$ cat src/rtl/cnt_pkg.sv
// cnt_pkg: shared constants and helpers for the counter primitives
// Exports: CNT_UP/CNT_DN direction encodings and clamp(), which returns min(value, limit).
package cnt_pkg;
    localparam logic CNT_UP = 1'b1;
    localparam logic CNT_DN = 1'b0;
    // Operands are carried at 32 bits so one helper serves every counter width.
    function automatic logic [31:0] clamp(input logic [31:0] value, input logic [31:0] limit);
        return (value > limit) ? limit : value;
    endfunction
endpackage

$ cat src/rtl/updown_prog_mod_counter.sv
// updown_prog_mod_counter: up/down modulo counter with a shadowed, run-time programmable terminal value
// Ports: clk, rst (sync, active-high); en (step enable), up (1 = increment),
//        load/load_val (sync load), mod_wr/mod_val (write terminal value = modulus-1);
//        count, last, mod_pending, wrap (registered); tc, carry_out (combinational).
module updown_prog_mod_counter
    import cnt_pkg::*;
#(
    parameter int MAX_N    = 256,
    parameter int WIDTH    = $clog2(MAX_N),
    parameter int DEF_LAST = MAX_N - 1
) (
    input  logic             clk,
    input  logic             rst,
    input  logic             en,
    input  logic             up,
    input  logic             load,
    input  logic [WIDTH-1:0] load_val,
    input  logic             mod_wr,
    input  logic [WIDTH-1:0] mod_val,
    output logic [WIDTH-1:0] count,
    output logic [WIDTH-1:0] last,
    output logic             mod_pending,
    output logic             tc,
    output logic             carry_out,
    output logic             wrap
);
    logic [WIDTH-1:0] shadow, shadow_nx, last_nx, count_nx;
    logic             wrap_step, commit;

    assign tc        = (up == CNT_DN) ? (count == '0) : (count == last);
    assign carry_out = en & tc;
    assign wrap_step = carry_out & ~load;
    // last only moves at load or wrap, which keeps count inside 0..last.
    assign commit    = load | wrap_step;
    // A write in this cycle is what gets committed if a commit also happens now.
    assign shadow_nx = mod_wr ? WIDTH'(clamp(32'(mod_val), 32'(MAX_N - 1))) : shadow;
    assign last_nx   = commit ? shadow_nx : last;
    assign count_nx  = load ? WIDTH'(clamp(32'(load_val), 32'(last_nx))) :
                       !en ? count :
                       (up == CNT_UP) ? (tc ? '0 : count + WIDTH'(1)) :
                       (tc ? last_nx : count - WIDTH'(1));

    always_ff @(posedge clk) begin
        if (rst) begin
            count       <= '0;
            last        <= WIDTH'(DEF_LAST);
            shadow      <= WIDTH'(DEF_LAST);
            mod_pending <= 1'b0;
            wrap        <= 1'b0;
        end else begin
            count       <= count_nx;
            last        <= last_nx;
            shadow      <= shadow_nx;
            mod_pending <= ~commit & (mod_pending | mod_wr);
            wrap        <= wrap_step;
        end
    end
endmodule

$ cat config.mk
export PLATFORM = asap7
export DESIGN_NAME = updown_prog_mod_counter
export DESIGN_NICKNAME = d
export VERILOG_FILES = /design/src/rtl/cnt_pkg.sv /design/src/rtl/updown_prog_mod_counter.sv
export SDC_FILE = /design/constraint.sdc
export NUM_CORES = 1
export LEC_CHECK = 0
export ABC_AREA = 1
export BUFFER_PORTS_ARGS = -buffer_cell BUFx2_ASAP7_75t_R
export CAP_MARGIN = 20
export CORE_AREA = 1 1 11.6 11.8
export CORNER = TC
export DETAILED_ROUTE_END_ITERATION = 10
export DIE_AREA = 0 0 12.6 12.8
export GPL_TIMING_DRIVEN = 0
export HOLD_SLACK_MARGIN = 5.0
export PLACE_DENSITY = 0.66
export SLEW_MARGIN = 10
export SYNTH_ARGS = -nofsm -noshare
export SYNTH_HDL_FRONTEND = slang
export SYNTH_SLANG_ARGS = --single-unit
$ cat constraint.sdc
# times in ps, capacitances in fF
create_clock -name clk -period 460 [get_ports clk]
set_input_delay 115 -clock clk [delete_from_list [all_inputs] [get_ports clk]]
set_output_delay 115 -clock clk [all_outputs]
set_load 10 [all_outputs]
After elaboration in Yosys (flattened, before gate mapping)
Index checks and enable logic that the tools add are counted.
Widths: inputs -> output; s select.
Word-level totals
  input bits: 22
  word-level logic and storage cells: 27
  flip-flop bits (word level): 26
Cells by class
  bitwise gates (word level): 7
  muxes and demuxes: 9
  add/sub/neg operators: 2
  reductions and logical operators: 2
  eq/ne operators: 1
  order comparisons: 1
Operator list (number)
  $mux 8: 8
  $add 8x1->8 const B: 1
  $eq 8x8->1: 1
  $gt 8x8->1: 1
  $logic_not 8->1: 1
  $sub 8x1->8 const B: 1
  $and 1x1->1: 3
  $not 1->1: 2
  $or 1x1->1: 2
  $reduce_bool 2->1: 1
  $mux 1: 1

Depth between registers and ports, before layout
Gate-level depths: netlist (run 1).
  depth after elaboration: 10
  mapped depth: 16
  gate-level depth less buffers: 16

Worst setup path before layout (run 1)
Ideal clock, no wire load.
  kind: input-to-reg
  start: input up
  end: register count[0]
  slack: -71.4 ps
  arrival time: 510.7 ps
  stages on the path: 14
  path buffers: 2
  data required time: 439.3 ps
  cell sequence: BUFx5 > AOI21x1 > AOI21x1 > AOI21x1 > BUFx6f > NAND2x2 > AOI21x1 > NOR2x1 > NOR2x1 > NAND2x2 > NOR2x2 > AOI21x1 > AOI21x1 > AOI21x1
On the way
  word-level cells in the longest chain between the ends: 9
RTL lines
  start: declaration: RTL line updown_prog_mod_counter.sv:15  | input logic up,
  $mux 1 *: RTL line updown_prog_mod_counter.sv:30  | assign tc = (up == CNT_DN) ? (count == '0) : (count == last);
  named net tc: RTL line updown_prog_mod_counter.sv:23  | output logic tc,
  branches (longest 7 deep; another with $gt 8x8->1)
  $mux 8 *: RTL line updown_prog_mod_counter.sv:38  | assign count_nx = load ? WIDTH'(clamp(32'(load_val), 32'(last_nx))) :
  end signal: assignment: RTL line updown_prog_mod_counter.sv:51  | count <= count_nx;
  end: declaration: RTL line updown_prog_mod_counter.sv:20  | output logic [WIDTH-1:0] count,
Mark *: on every way through the listed nets, which the timed path passes. The select of a mux whose other input is x is not followed.
A chain may end at the register's enable or synchronous reset.

Worst setup path after layout (run 1)
  start: register count[4]
  end: register count[1]
On the way
  word-level cells in the longest chain between the ends: 10
RTL lines (RTL line)
  $eq 8x8->1 / $logic_not 8->1 (equally long branches): updown_prog_mod_counter.sv:30
  $mux 1 *: updown_prog_mod_counter.sv:30
  branches (longest 7 deep; another with $gt 8x8->1)
  $mux 8 *: updown_prog_mod_counter.sv:38
Every way passes the cells marked *. The select of a mux whose other input is x is not followed.

==> key figures, run 1 <==
Layout
  – Number of inserted filler cells in the final layout: 608
  – Diodes inserted: 0
  – Most common cell after layout, fill and taps aside: INVx1_ASAP7_75t_R
  – Layout cell share with drive strength beyond 1: 0.304
  – Final nets: 431
  – Design Area, Final: 45.5 sq um
  – Area growth from synthesis to final layout: 20.0%
  – Highest-count cells in the layout ignoring fill and taps: 68 x INVx1_ASAP7_75t_R, 48 x NAND2x1_ASAP7_75t_R, 48 x AOI21x1_ASAP7_75t_R, 44 x BUFx2_ASAP7_75t_R, 31 x NOR2x1_ASAP7_75t_R

Timing
  – Endpoints failing hold: 0
  – Headroom to the max-slew limit: 0.756
  – Worst slew pin tran: 78.0 ps
  – Final clock skew: 5.51 ps
  – Final worst-path cycle share: 0.955
  – Setup repair after global routing missed its margin: no
  – Tmin final: 439 ps
  – # setup viols final: 0
  – Highest achievable clock rate: 2.28 GHz
  – Max-slew violation total from the final report: 0
  – Hold slack final: 74.8 ps

Power and ir drop
  – Power density cells: 5040 nW/um^2
  – Static leakage: 0.0359 uW
  – VDD IR-drop max: 1630 uV

Global routing
  – GRT Residual Overflow: 0
  – Global-route wire length before repair: 1370 um
  – Via count of the first global-routing pass: 2880
  – GR Util All Layers: 0.0657
  – Maximum number of pins on one net before global-route repair: 16

Placed design
  – Area of placed instances: 43.1 sq um
  – Detailed placement HPWL: 696 um
  – Number of port buffers: 38
  – Placer congestion estimate: 0.554

Yosys
  – XOR/XNOR share of the synthesized area: 0.0719
  – Synthesized flop and latch total: 26
  – Yosys warning total: 1
  – Cell Area, Synth: 37.9 sq um
  – Number of unique standard cell types used by synthesis: 29
  – Simple-Gate Fraction of Synth Area: 0.283
  – Share of synthesized area occupied by flip-flops and latches: 0.200
  – Net Count, Synth: 366
  – Adder-Cell Fraction of Synth Area: 0
  – Compound-cell area share of the yosys netlist: 0.335
  – Average size of a mapped cell: 0.110 sq um
  – Count of mapped cells out of synthesis: 344
  – Dominant combinational cell family by area after synthesis: compound AO/OA/AOI/OAI gates

Routing
  – Via-per-instance ratio: 6.21
  – Final Routed Wirelength: 866 um
  – First-pass iteration count of the detailed router: 3
  – Routed Antenna Nets: 0
  – Violation count after the first detailed-routing iteration: 44
  – WL/cell: 1.78 um
  – DR vias: 3020
  – Count of unresolved DRC violations after routing: 0

CTS
  – Later-pin clock latency in the skew report: 55 ps
  – Number of clock sinks: 26
  – Clk pin slew, worst setup/hold paths: 52 ps
  – Clock tree from TritonCTS: built
  – CTS Buf Count: 3
  – Number of buffers on the longest clock path: 2
  – Post-CTS Hold Buffers: 0
  – Count of H-tree levels built during CTS: 1
  – Clock Root Buffer: BUFx2_ASAP7_75t_R

Flow run
  – Max Cap Violations: 0

Worst setup path
  – Type of the worst setup path: reg2reg
  – Arrival time of data at the critical path endpoint: 483 ps
  – Critical Path Sink Type: flip-flop
  – Critical path launch point type: flip-flop
  – Biggest fanout along the worst timing path: 6
  – Required time of the critical path: 503 ps

Floorplan
  – Die Outline Area: 161 sq um
  – Floorplan core area: 111 sq um
  – Horizontal die dimension: 12.6 um
  – Initial cell density of the core: 0.342
  – DIE HEIGHT: 12.8 um
  – I/O Pins: 42
  – Core Rows: 39

Hold path
  – Path class of the lowest-slack min-delay path: in2reg

Run status
  – Result of the run: finished, final reports clean
through the flow:
step	TNS (ps)	std cells	utilization	setup WS, ps	total power, uW
2_1_floorplan	-426	344	-	-63.7	176
3_3_place_gp	-404	460	0.389	-61.2	192
3_5_place_dp	-413	460	0.389	-62.6	193
4_1_cts	0	483	0.408	12.4	230
5_1_grt	0	486	0.410	7.36	237
6_report	0	486	0.410	20.8	229
worst paths after layout:
check | startpoint | end | slack [ps] | depth (start not counted)
worst max-delay path | count[4] | count[1] | 21 | 18
worst min-delay path | load_val[3] | count[3] | 75 | 3
worst max register to register | count[4] | count[1] | 21 | 18
worst min register to register | mod_pending | mod_pending | 76 | 2
cells in the mapped netlist:
| cell | n | area [sq um] |
|---|---|---|
| AO21x1_ASAP7_75t_R | 16 | 1.40 |
| OA211x2_ASAP7_75t_R | 4 | 0.467 |
| XNOR2x2_ASAP7_75t_R | 8 | 1.28 |
| INVx1_ASAP7_75t_R | 68 | 2.97 |
| OAI22x1_ASAP7_75t_R | 2 | 0.292 |
| NAND2x2_ASAP7_75t_R | 9 | 1.31 |
| NOR2x2_ASAP7_75t_R | 2 | 0.292 |
| BUFx6f_ASAP7_75t_R | 2 | 0.292 |
| AOI21x1_ASAP7_75t_R | 48 | 5.60 |
| NAND2x1_ASAP7_75t_R | 48 | 4.20 |
| AND2x2_ASAP7_75t_R | 7 | 0.612 |
| BUFx4f_ASAP7_75t_R | 1 | 0.117 |
| BUFx12f_ASAP7_75t_R | 1 | 0.262 |
| AND3x1_ASAP7_75t_R | 6 | 0.525 |
| AO221x1_ASAP7_75t_R | 5 | 0.729 |
| BUFx2_ASAP7_75t_R | 4 | 0.292 |
| AOI221x1_ASAP7_75t_R | 1 | 0.204 |
| NOR2x1_ASAP7_75t_R | 31 | 2.71 |
| OAI21x1_ASAP7_75t_R | 28 | 3.27 |
| OA22x2_ASAP7_75t_R | 1 | 0.146 |
| XOR2x2_ASAP7_75t_R | 9 | 1.44 |
| NOR3x1_ASAP7_75t_R | 2 | 0.321 |
| DFFHQNx1_ASAP7_75t_R | 26 | 7.58 |
| OA21x2_ASAP7_75t_R | 6 | 0.612 |
| NAND3x1_ASAP7_75t_R | 1 | 0.160 |
| BUFx5_ASAP7_75t_R | 2 | 0.233 |
| OR3x1_ASAP7_75t_R | 4 | 0.350 |
| AND2x4_ASAP7_75t_R | 1 | 0.146 |
| OR4x1_ASAP7_75t_R | 1 | 0.102 |
sequential cells by signal, indices dropped and copies added, names as in the netlist:
name and cells:
mod_pending 1, wrap 1, shadow 8, count 8, last 8
what timing repair did:
action | in CTS | in global routing
gates cloned | 0 | 0
endpoints found under the hold margin | 0 | 0
pin swaps | 4 | 2
setup endpoints to repair | 8 | 7
setup buffers | 19 | 3
resized for setup | 4 | 0
critical path, cell delays in order (launching register included):
cell	delay, ps
DFFHQNx2_ASAP7_75t_R	73
BUFx6f_ASAP7_75t_R	25
AND2x2_ASAP7_75t_R	25
NAND2x2_ASAP7_75t_R	14
NOR2x2_ASAP7_75t_R	11
AOI21x1_ASAP7_75t_R	25
AOI21x1_ASAP7_75t_R	21
AOI21x1_ASAP7_75t_R	27
BUFx6f_ASAP7_75t_R	28
NAND2x1_ASAP7_75t_R	14
NAND2x1_ASAP7_75t_R	30
NOR2x1_ASAP7_75t_R	16
OA21x2_ASAP7_75t_R	26
OAI21x1_ASAP7_75t_R	11
INVx1_ASAP7_75t_R	14
AOI21x1_ASAP7_75t_R	15
BUFx3_ASAP7_75t_R	25
AOI21x1_ASAP7_75t_R	14
AOI21x1_ASAP7_75t_R	12
area by class of cell:
type                    count  area [sq um]  area share
plain buffers              10          1.34      0.0295
clock buffers               3         0.219     0.00481
clock inverters             1        0.0729     0.00160
inverters                  68          2.97      0.0654
multi-input cells         240          26.2       0.575
flip-flops and latches     26          7.63       0.168
well taps                  78          2.27      0.0500
repair buffers             60          4.83       0.106
report_power, final:
group          leakage [uW]  internal [uW]  switching [uW]
Sequential          0.00593           72.3            3.80
Combinational        0.0297           47.8            74.2
Clock              0.000281           7.79            23.5
Total                0.0359            128             101
per-layer routing:
metal  vias up  global-route usage  routed length, um
M5           0              0.0173                 26
M7           -                   0                  0
M2        1603               0.153                353
M4          26              0.0134                 70
M3         165               0.134                416
M1        1226                   -                  -
M6           0                   0                  0
logic make-up after synthesis:
kind of cell | count (synthesis)
xor+xnor | 17
compound gates | 111
simple gates | 112
flops | 26
buf+inv | 78
Power figures use the tool's default switching activity.
==> inputs of run 2 (changes only) <==
--- a/config.mk
+++ b/config.mk
@@ -8,10 +8,10 @@
 export ABC_AREA = 1
 export BUFFER_PORTS_ARGS = -buffer_cell BUFx2_ASAP7_75t_R
 export CAP_MARGIN = 20
-export CORE_AREA = 1 1 11.6 11.8
+export CORE_AREA = 1 1 15.9 8.7
 export CORNER = TC
 export DETAILED_ROUTE_END_ITERATION = 10
-export DIE_AREA = 0 0 12.6 12.8
+export DIE_AREA = 0 0 16.9 9.7
 export GPL_TIMING_DRIVEN = 0
 export HOLD_SLACK_MARGIN = 5.0
 export PLACE_DENSITY = 0.66
==> key figures, run 2 (synthesized netlist as in run 1, its figures left out) <==
Timing
  – Setup repair after global routing missed its margin: no
  – Hold slack final: 75.1 ps (+0.308 ps)
  – Worst slew pin tran: 83.3 ps (+5.23 ps)
  – Max-slew violation total from the final report: 0 (unchanged)
  – Highest achievable clock rate: 2.24 GHz (-1.6%)
  – # setup viols final: 0 (unchanged)
  – Tmin final: 446 ps (+7.05 ps)
  – Final worst-path cycle share: 0.970 (+0.0153)
  – Final clock skew: 3.57 ps (-1.94 ps)
  – Endpoints failing hold: 0 (unchanged)
  – Headroom to the max-slew limit: 0.740 (-0.0164)
  – Smallest setup slack after layout: 13.7 ps (-7.05 ps)

Routing
  – DR vias: 3044 (+0.79%)
  – Via-per-instance ratio: 6.65 (+7.0%)
  – WL/cell: 2.00 um (+12%)
  – Count of unresolved DRC violations after routing: 0 (unchanged)
  – Routed Antenna Nets: 0 (unchanged)
  – Violation count after the first detailed-routing iteration: 42 (-4.5%)
  – Final Routed Wirelength: 914 um (+5.5%)
  – First-pass iteration count of the detailed router: 4 (+1)

Power and ir drop
  – Power density cells: 5290 nW/um^2 (+5.0%)
  – VDD IR-drop max: 1440 uV (-12%)
  – Switching Fraction: 0.430 (-0.0128)
  – Net switching power: 101 uW (-0.16%)
  – Static leakage: 0.0352 uW (-2.0%)
  – Share of total power in combinational logic: 0.505 (-0.027)
  – Sequential power share: 0.331 (about the same)
  – Fraction of power consumed by the clock network: 0.163 (+0.027)
  – Pint: 135 uW (+5.2%)

Worst setup path
  – Launch instance of the worst register-to-register path: count[1]
  – End of the worst register-to-register path: count[1]
  – Critical Path Sink Type: primary output
  – Critical path launch point type: flip-flop
  – Worst setup path start: count[5]
  – Reg-to-reg slack, setup: 19 ps (-2 ps)
  – Biggest fanout along the worst timing path: 10 (+4)
  – Arrival time of data at the critical path endpoint: 331 ps (-151 ps)
  – Cell depth of the worst flop-to-flop path: 17 (-1)
  – Crit path capture: carry_out
  – Required time of the critical path: 345 ps (-158 ps)
  – Type of the worst setup path: reg2out

Layout
  – Highest-count cells in the layout ignoring fill and taps: 68 x INVx1_ASAP7_75t_R, 48 x AOI21x1_ASAP7_75t_R, 47 x NAND2x1_ASAP7_75t_R, 41 x BUFx2_ASAP7_75t_R, 31 x NOR2x1_ASAP7_75t_R
  – Area growth from synthesis to final layout: 17.5%
  – Diodes inserted: 0 (unchanged)
  – Registers with the most flip-flops: count (8), last (8), shadow (8)
  – Layout cell share with drive strength beyond 1: 0.301 (-0.00293)
  – Final nets: 425 (-1.4%)
  – Most common cell after layout, fill and taps aside: INVx1_ASAP7_75t_R

Floorplan
  – Initial cell density of the core: 0.338 (-0.00422)
  – Horizontal die dimension: 16.9 um (+34%)
  – Die Outline Area: 164 sq um (+1.6%)
  – I/O Pins: 42 (unchanged)
  – Core Rows: 28 (-28%)
  – DIE HEIGHT: 9.70 um (-24%)
  – Floorplan core area: 112 sq um (+1.2%)

CTS
  – Clock Root Buffer: BUFx4_ASAP7_75t_R
  – Clock tree from TritonCTS: built
  – Number of buffers on the longest clock path: 2 (unchanged)
  – CTS Buf Count: 3 (unchanged)
  – Later-pin clock latency in the skew report: 57 ps (+2 ps)
  – Count of H-tree levels built during CTS: 1 (unchanged)
  – Clk pin slew, worst setup/hold paths: 30 ps (-22 ps)
  – Post-CTS Hold Buffers: 0 (unchanged)
  – Number of clock sinks: 26 (unchanged)

Flow run
  – Max Cap Violations: 0 (unchanged)

Hold path
  – Path class of the lowest-slack min-delay path: in2reg
  – Number of cells on the worst hold path: 3 (unchanged)

Placed design
  – Detailed placement HPWL: 767 um (+10%)
  – Number of port buffers: 38 (unchanged)
  – Worst Setup Slack post-DPL: -75.8 ps (-13.2 ps)
  – Placer congestion estimate: 0.559 (+0.79%)

Global routing
  – Via count of the first global-routing pass: 2804 (-2.6%)
  – GR Util All Layers: 0.0678 (+0.00208)
  – Global-route wire length before repair: 1410 um (+2.8%)
  – GRT Residual Overflow: 0 (unchanged)
  – Maximum number of pins on one net before global-route repair: 15 (-1)

Run status
  – Result of the run: finished, final reports clean
==> run 2: cell types whose count changed in the layout (fill, tap and decap cells not counted) <==
cell                  before  now
BUFx2_ASAP7_75t_R         44   41
BUFx3_ASAP7_75t_R         21   17
BUFx4_ASAP7_75t_R          0    3
BUFx4f_ASAP7_75t_R         1    2
BUFx6f_ASAP7_75t_R         4    2
DFFHQNx1_ASAP7_75t_R      23   22
DFFHQNx2_ASAP7_75t_R       3    4
INVx3_ASAP7_75t_R          1    0
NAND2x1_ASAP7_75t_R       48   47
NAND2x2_ASAP7_75t_R        9   10
NOR3x1_ASAP7_75t_R         2    1
NOR3x2_ASAP7_75t_R         0    1
==> run 2: critical path: stages (launching register included) <==
cell and delay, ps:
DFFHQNx1_ASAP7_75t_R 75, XNOR2x2_ASAP7_75t_R 43, NAND2x1_ASAP7_75t_R 14, NOR2x1_ASAP7_75t_R 23
AOI21x1_ASAP7_75t_R 27, NOR3x2_ASAP7_75t_R 22, BUFx4f_ASAP7_75t_R 32, BUFx3_ASAP7_75t_R 34
==> run 2: worst min path at each step <==
stage	from	endpoint	slack [ps]
after floorplan	shadow[7]	shadow[7]	79
after global placement	mod_pending	mod_pending	76
after detailed placement	mod_pending	mod_pending	76
after CTS	load_val[0]	count[0]	75
after global routing	load_val[4]	count[4]	76
final	load_val[4]	count[4]	75
==> run 2: power groups by stage <==
stage	Sequential [uW]	Clock (uW)	Combinational, uW
after floorplan	80.2	0	95.4
after global routing	78.6	40.8	124
after global placement	81.2	0	112
final	78.2	38.6	119
after CTS	78.3	38.7	117
after detailed placement	81.3	0	113
==> run 2: layout make-up <==
class | count | area, sq um
Fill cell | 585 | 67.7
Clock buffer | 4 | 0.423
Inverter | 68 | 2.97
Sequential cell | 26 | 7.64
Timing Repair Buffer | 54 | 4.18
Tap cell | 56 | 1.63
Multi-Input combinational cell | 240 | 26.4
Buffer | 10 | 1.34
==> run 2: per-layer routing <==
layer | track usage | vias up | routed length (um)
M5 | 0.0112 | 0 | 20
M1 | - | 1213 | -
M2 | 0.191 | 1615 | 433
M3 | 0.105 | 194 | 348
M6 | 0 | 0 | 0
M7 | 0 | - | 0
M4 | 0.0259 | 22 | 112
==> run 2: timing repair <==
action,CTS,global route
pin swaps,3,1
gates resized for setup,4,3
endpoints found under the setup margin,8,8
setup buffers,10,6
==> run 2: stage by stage <==
step	instances	instance area, sq um	TNS [ps]	total power [uW]	utilization
after floorplan	344	38.1	-426	176	-
after global placement	438	42.5	-474	193	0.378
after detailed placement	438	42.5	-507	194	0.378
after CTS	452	43.9	0	234	0.391
after global routing	458	44.6	0	243	0.397
final	458	44.6	0	236	0.397
==> inputs of run 3 (changes only) <==
--- a/config.mk
+++ b/config.mk
@@ -8,13 +8,13 @@
 export ABC_AREA = 1
 export BUFFER_PORTS_ARGS = -buffer_cell BUFx2_ASAP7_75t_R
 export CAP_MARGIN = 20
-export CORE_AREA = 1 1 15.9 8.7
+export CORE_AREA = 1 1 18.6 10.1
 export CORNER = TC
 export DETAILED_ROUTE_END_ITERATION = 10
-export DIE_AREA = 0 0 16.9 9.7
+export DIE_AREA = 0 0 19.6 11.1
 export GPL_TIMING_DRIVEN = 0
 export HOLD_SLACK_MARGIN = 5.0
-export PLACE_DENSITY = 0.66
+export PLACE_DENSITY = 0.54
 export SLEW_MARGIN = 10
 export SYNTH_ARGS = -nofsm -noshare
 export SYNTH_HDL_FRONTEND = slang
==> key figures, run 3 (synthesized netlist as in run 1, its figures left out) <==
CTS
  – CTS Buf Count: 3 (unchanged)
  – Number of buffers on the longest clock path: 2 (unchanged)
  – Later-pin clock latency in the skew report: 57 ps (about the same)
  – Clock tree from TritonCTS: built
  – Number of clock sinks: 26 (unchanged)
  – Clock Root Buffer: BUFx4_ASAP7_75t_R
  – Clk pin slew, worst setup/hold paths: 31 ps (about the same)
  – Count of H-tree levels built during CTS: 1 (unchanged)

Layout
  – Design Area, Final: 45.4 sq um (+1.9%)
  – Registers with the most flip-flops: count (8), last (8), shadow (8)
  – Highest-count cells in the layout ignoring fill and taps: 68 x INVx1_ASAP7_75t_R, 48 x AOI21x1_ASAP7_75t_R, 47 x NAND2x1_ASAP7_75t_R, 41 x BUFx2_ASAP7_75t_R, 31 x NOR2x1_ASAP7_75t_R
  – Most common cell after layout, fill and taps aside: INVx1_ASAP7_75t_R
  – Final nets: 430 (+1.2%)
  – Diodes inserted: 0 (unchanged)
  – Number of inserted filler cells in the final layout: 755 (+29%)
  – Area growth from synthesis to final layout: 19.7%
  – Layout cell share with drive strength beyond 1: 0.307 (+0.00613)

Timing
  – Final clock skew: 4.23 ps (+0.661 ps)
  – Setup repair after global routing missed its margin: no
  – Smallest setup slack after layout: 10.5 ps (-3.17 ps)
  – # setup viols final: 0 (unchanged)
  – Worst slew pin tran: 79.5 ps (-3.82 ps)
  – Max-slew violation total from the final report: 0 (unchanged)
  – Endpoints failing hold: 0 (unchanged)
  – Tmin final: 449 ps (+3.17 ps)
  – Final worst-path cycle share: 0.977 (+0.00690)
  – Headroom to the max-slew limit: 0.752 (+0.0119)
  – Highest achievable clock rate: 2.22 GHz (-0.71%)

Power and ir drop
  – Share of total power in combinational logic: 0.523 (+0.018)
  – Switching Fraction: 0.436 (+0.00616)
  – Fraction of power consumed by the clock network: 0.150 (-0.013)
  – Net switching power: 103 uW (+1.9%)
  – Pint: 134 uW (-0.58%)
  – Sequential power share: 0.327 (-0.004)
  – Static leakage: 0.0360 uW (+2.3%)
  – VDD IR-drop max: 1190 uV (-17%)
  – Power density cells: 5220 nW/um^2 (-1.4%)

Worst setup path
  – Launch instance of the worst register-to-register path: count[5]
  – Gate family responsible for the most delay along the worst path: flip-flops
  – Arrival time of data at the critical path endpoint: 334 ps (+3 ps)
  – Cell depth of the worst flop-to-flop path: 16 (-1)
  – Critical path launch point type: flip-flop
  – Biggest fanout along the worst timing path: 10 (unchanged)
  – Reg-to-reg slack, setup: 14 ps (-5 ps)
  – Buffers & Inverters on Critical Path: 2 (unchanged)
  – CP max stage delay: 76 ps (+2 ps)
  – Critical Path Sink Type: primary output
  – List of cells traversed by the critical path: XNOR2x2, NAND2x1, NOR2x1, AOI21x1, NOR3x2, BUFx4f, BUFx3
  – End of the worst register-to-register path: count[1]
  – Type of the worst setup path: reg2out
  – CP max-delay cell: DFFHQNx1_ASAP7_75t_R
  – Required time of the critical path: 345 ps (about the same)

Floorplan
  – I/O Pins: 42 (unchanged)
  – Floorplan core area: 156 sq um (+39%)
  – Core Rows: 33 (+18%)
  – Die Outline Area: 218 sq um (+33%)
  – DIE HEIGHT: 11.1 um (+14%)
  – Initial cell density of the core: 0.243 (-0.0953)
  – Horizontal die dimension: 19.6 um (+16%)

Placed design
  – Worst Setup Slack post-DPL: -84.3 ps (-8.48 ps)
  – Number of port buffers: 38 (unchanged)
  – Detailed placement HPWL: 831 um (+8.4%)
  – Placer congestion estimate: 0.586 (+4.9%)
  – Area of placed instances: 42.8 sq um (+0.69%)

Routing
  – DR vias: 3156 (+3.7%)
  – Final Routed Wirelength: 993 um (+8.6%)
  – Count of unresolved DRC violations after routing: 0 (unchanged)
  – First-pass iteration count of the detailed router: 3 (-1)
  – Via-per-instance ratio: 6.67 (+0.39%)
  – Violation count after the first detailed-routing iteration: 52 (+24%)
  – Routed Antenna Nets: 0 (unchanged)
  – WL/cell: 2.10 um (+5.2%)

Run status
  – Result of the run: finished, final reports clean

Global routing
  – Maximum number of pins on one net before global-route repair: 16 (+1)
  – Global-route wire length before repair: 1520 um (+7.7%)
  – GR Util All Layers: 0.0564 (-0.0114)
  – GRT Residual Overflow: 0 (unchanged)
  – Via count of the first global-routing pass: 2797 (-0.25%)

Flow run
  – Max Cap Violations: 0 (unchanged)

Hold path
  – Source of the worst hold timing path: load_val[1]
  – Path class of the lowest-slack min-delay path: in2reg
  – Number of cells on the worst hold path: 3 (unchanged)
  – Min-Delay Endpoint: count[1]
==> run 3: cell count changes in the layout (fill, tap and decap cells not counted) <==
cell / before / now
BUFx3_ASAP7_75t_R: 17 / 19
INVx3_ASAP7_75t_R: 0 / 1
DFFHQNx2_ASAP7_75t_R: 4 / 3
BUFx6f_ASAP7_75t_R: 2 / 5
BUFx4f_ASAP7_75t_R: 2 / 1
DFFHQNx1_ASAP7_75t_R: 22 / 23
==> run 3: worst max path at each step <==
stage / to / slack [ps] / depth (start not counted) / from
floorplan: count[1] / -64 / 14 / up
finish: carry_out / 11 / 7 / count[5]
global placement: count[1] / -75 / 16 / count[0]
detailed placement: count[1] / -84 / 16 / count[0]
global route: carry_out / 0.6 / 7 / count[5]
CTS: count[1] / 0.2 / 17 / count[6]
==> run 3: area by class of cell <==
type	instances	area [sq um]	share of cell area
Sequential cell	26	7.63	0.168
Inverter	68	2.97	0.0655
Timing Repair Buffer	59	4.80	0.106
Clock inverter	1	0.0729	0.00161
Buffer	10	1.34	0.0295
Tap cell	66	1.92	0.0424
Clock buffer	3	0.306	0.00674
Multi-Input combinational cell	240	26.4	0.581
==> run 3: power groups by stage <==
stage                     Sequential [uW]  Clock [uW]  Combinational, uW
after floorplan                      80.2           0               95.4
after global placement               81.3           0                113
after detailed placement             81.4           0                113
after CTS                            77.6        36.0                121
after global routing                 77.9        38.2                129
final                                77.6        35.6                124
==> run 3: timing repair <==
| action | CTS | global route |
|---|---|---|
| endpoints found under the setup margin | 8 | 8 |
| resized for setup | 4 | 2 |
| pin swaps | 3 | 3 |
| setup buffers | 16 | 5 |
| hold buffers | 0 | 0 |
| cloned | 0 | 0 |
==> run 3: metal layers <==
| layer | routed length, um | GRT usage |
|---|---|---|
| M7 | 0 | 0 |
| M6 | 0 | 0 |
| M5 | 23 | 0.00775 |
| M4 | 100 | 0.0210 |
| M3 | 348 | 0.0813 |
| M2 | 520 | 0.166 |
==> run 3: metrics by stage <==
step | utilization | cells | TNS, ps | hold WS (ps) | power (uW)
2_1_floorplan | - | 344 | -426 | 79.0 | 176
3_3_place_gp | 0.273 | 448 | -514 | 77.4 | 194
3_5_place_dp | 0.273 | 448 | -569 | 76.9 | 195
4_1_cts | 0.286 | 468 | 0 | 75.6 | 235
5_1_grt | 0.290 | 473 | 0 | 76.3 | 245
6_report | 0.290 | 473 | 0 | 76.4 | 237
==> run 3: worst reg2reg max path: cells and delay by family, from the launching register on <==
| family | cells | stage delay [ps] |
|---|---|---|
| compound gates | 6 | 123 |
| xor+xnor | 1 | 44 |
| buf+inv | 2 | 58 |
| flops | 1 | 76 |
| simple gates | 7 | 133 |
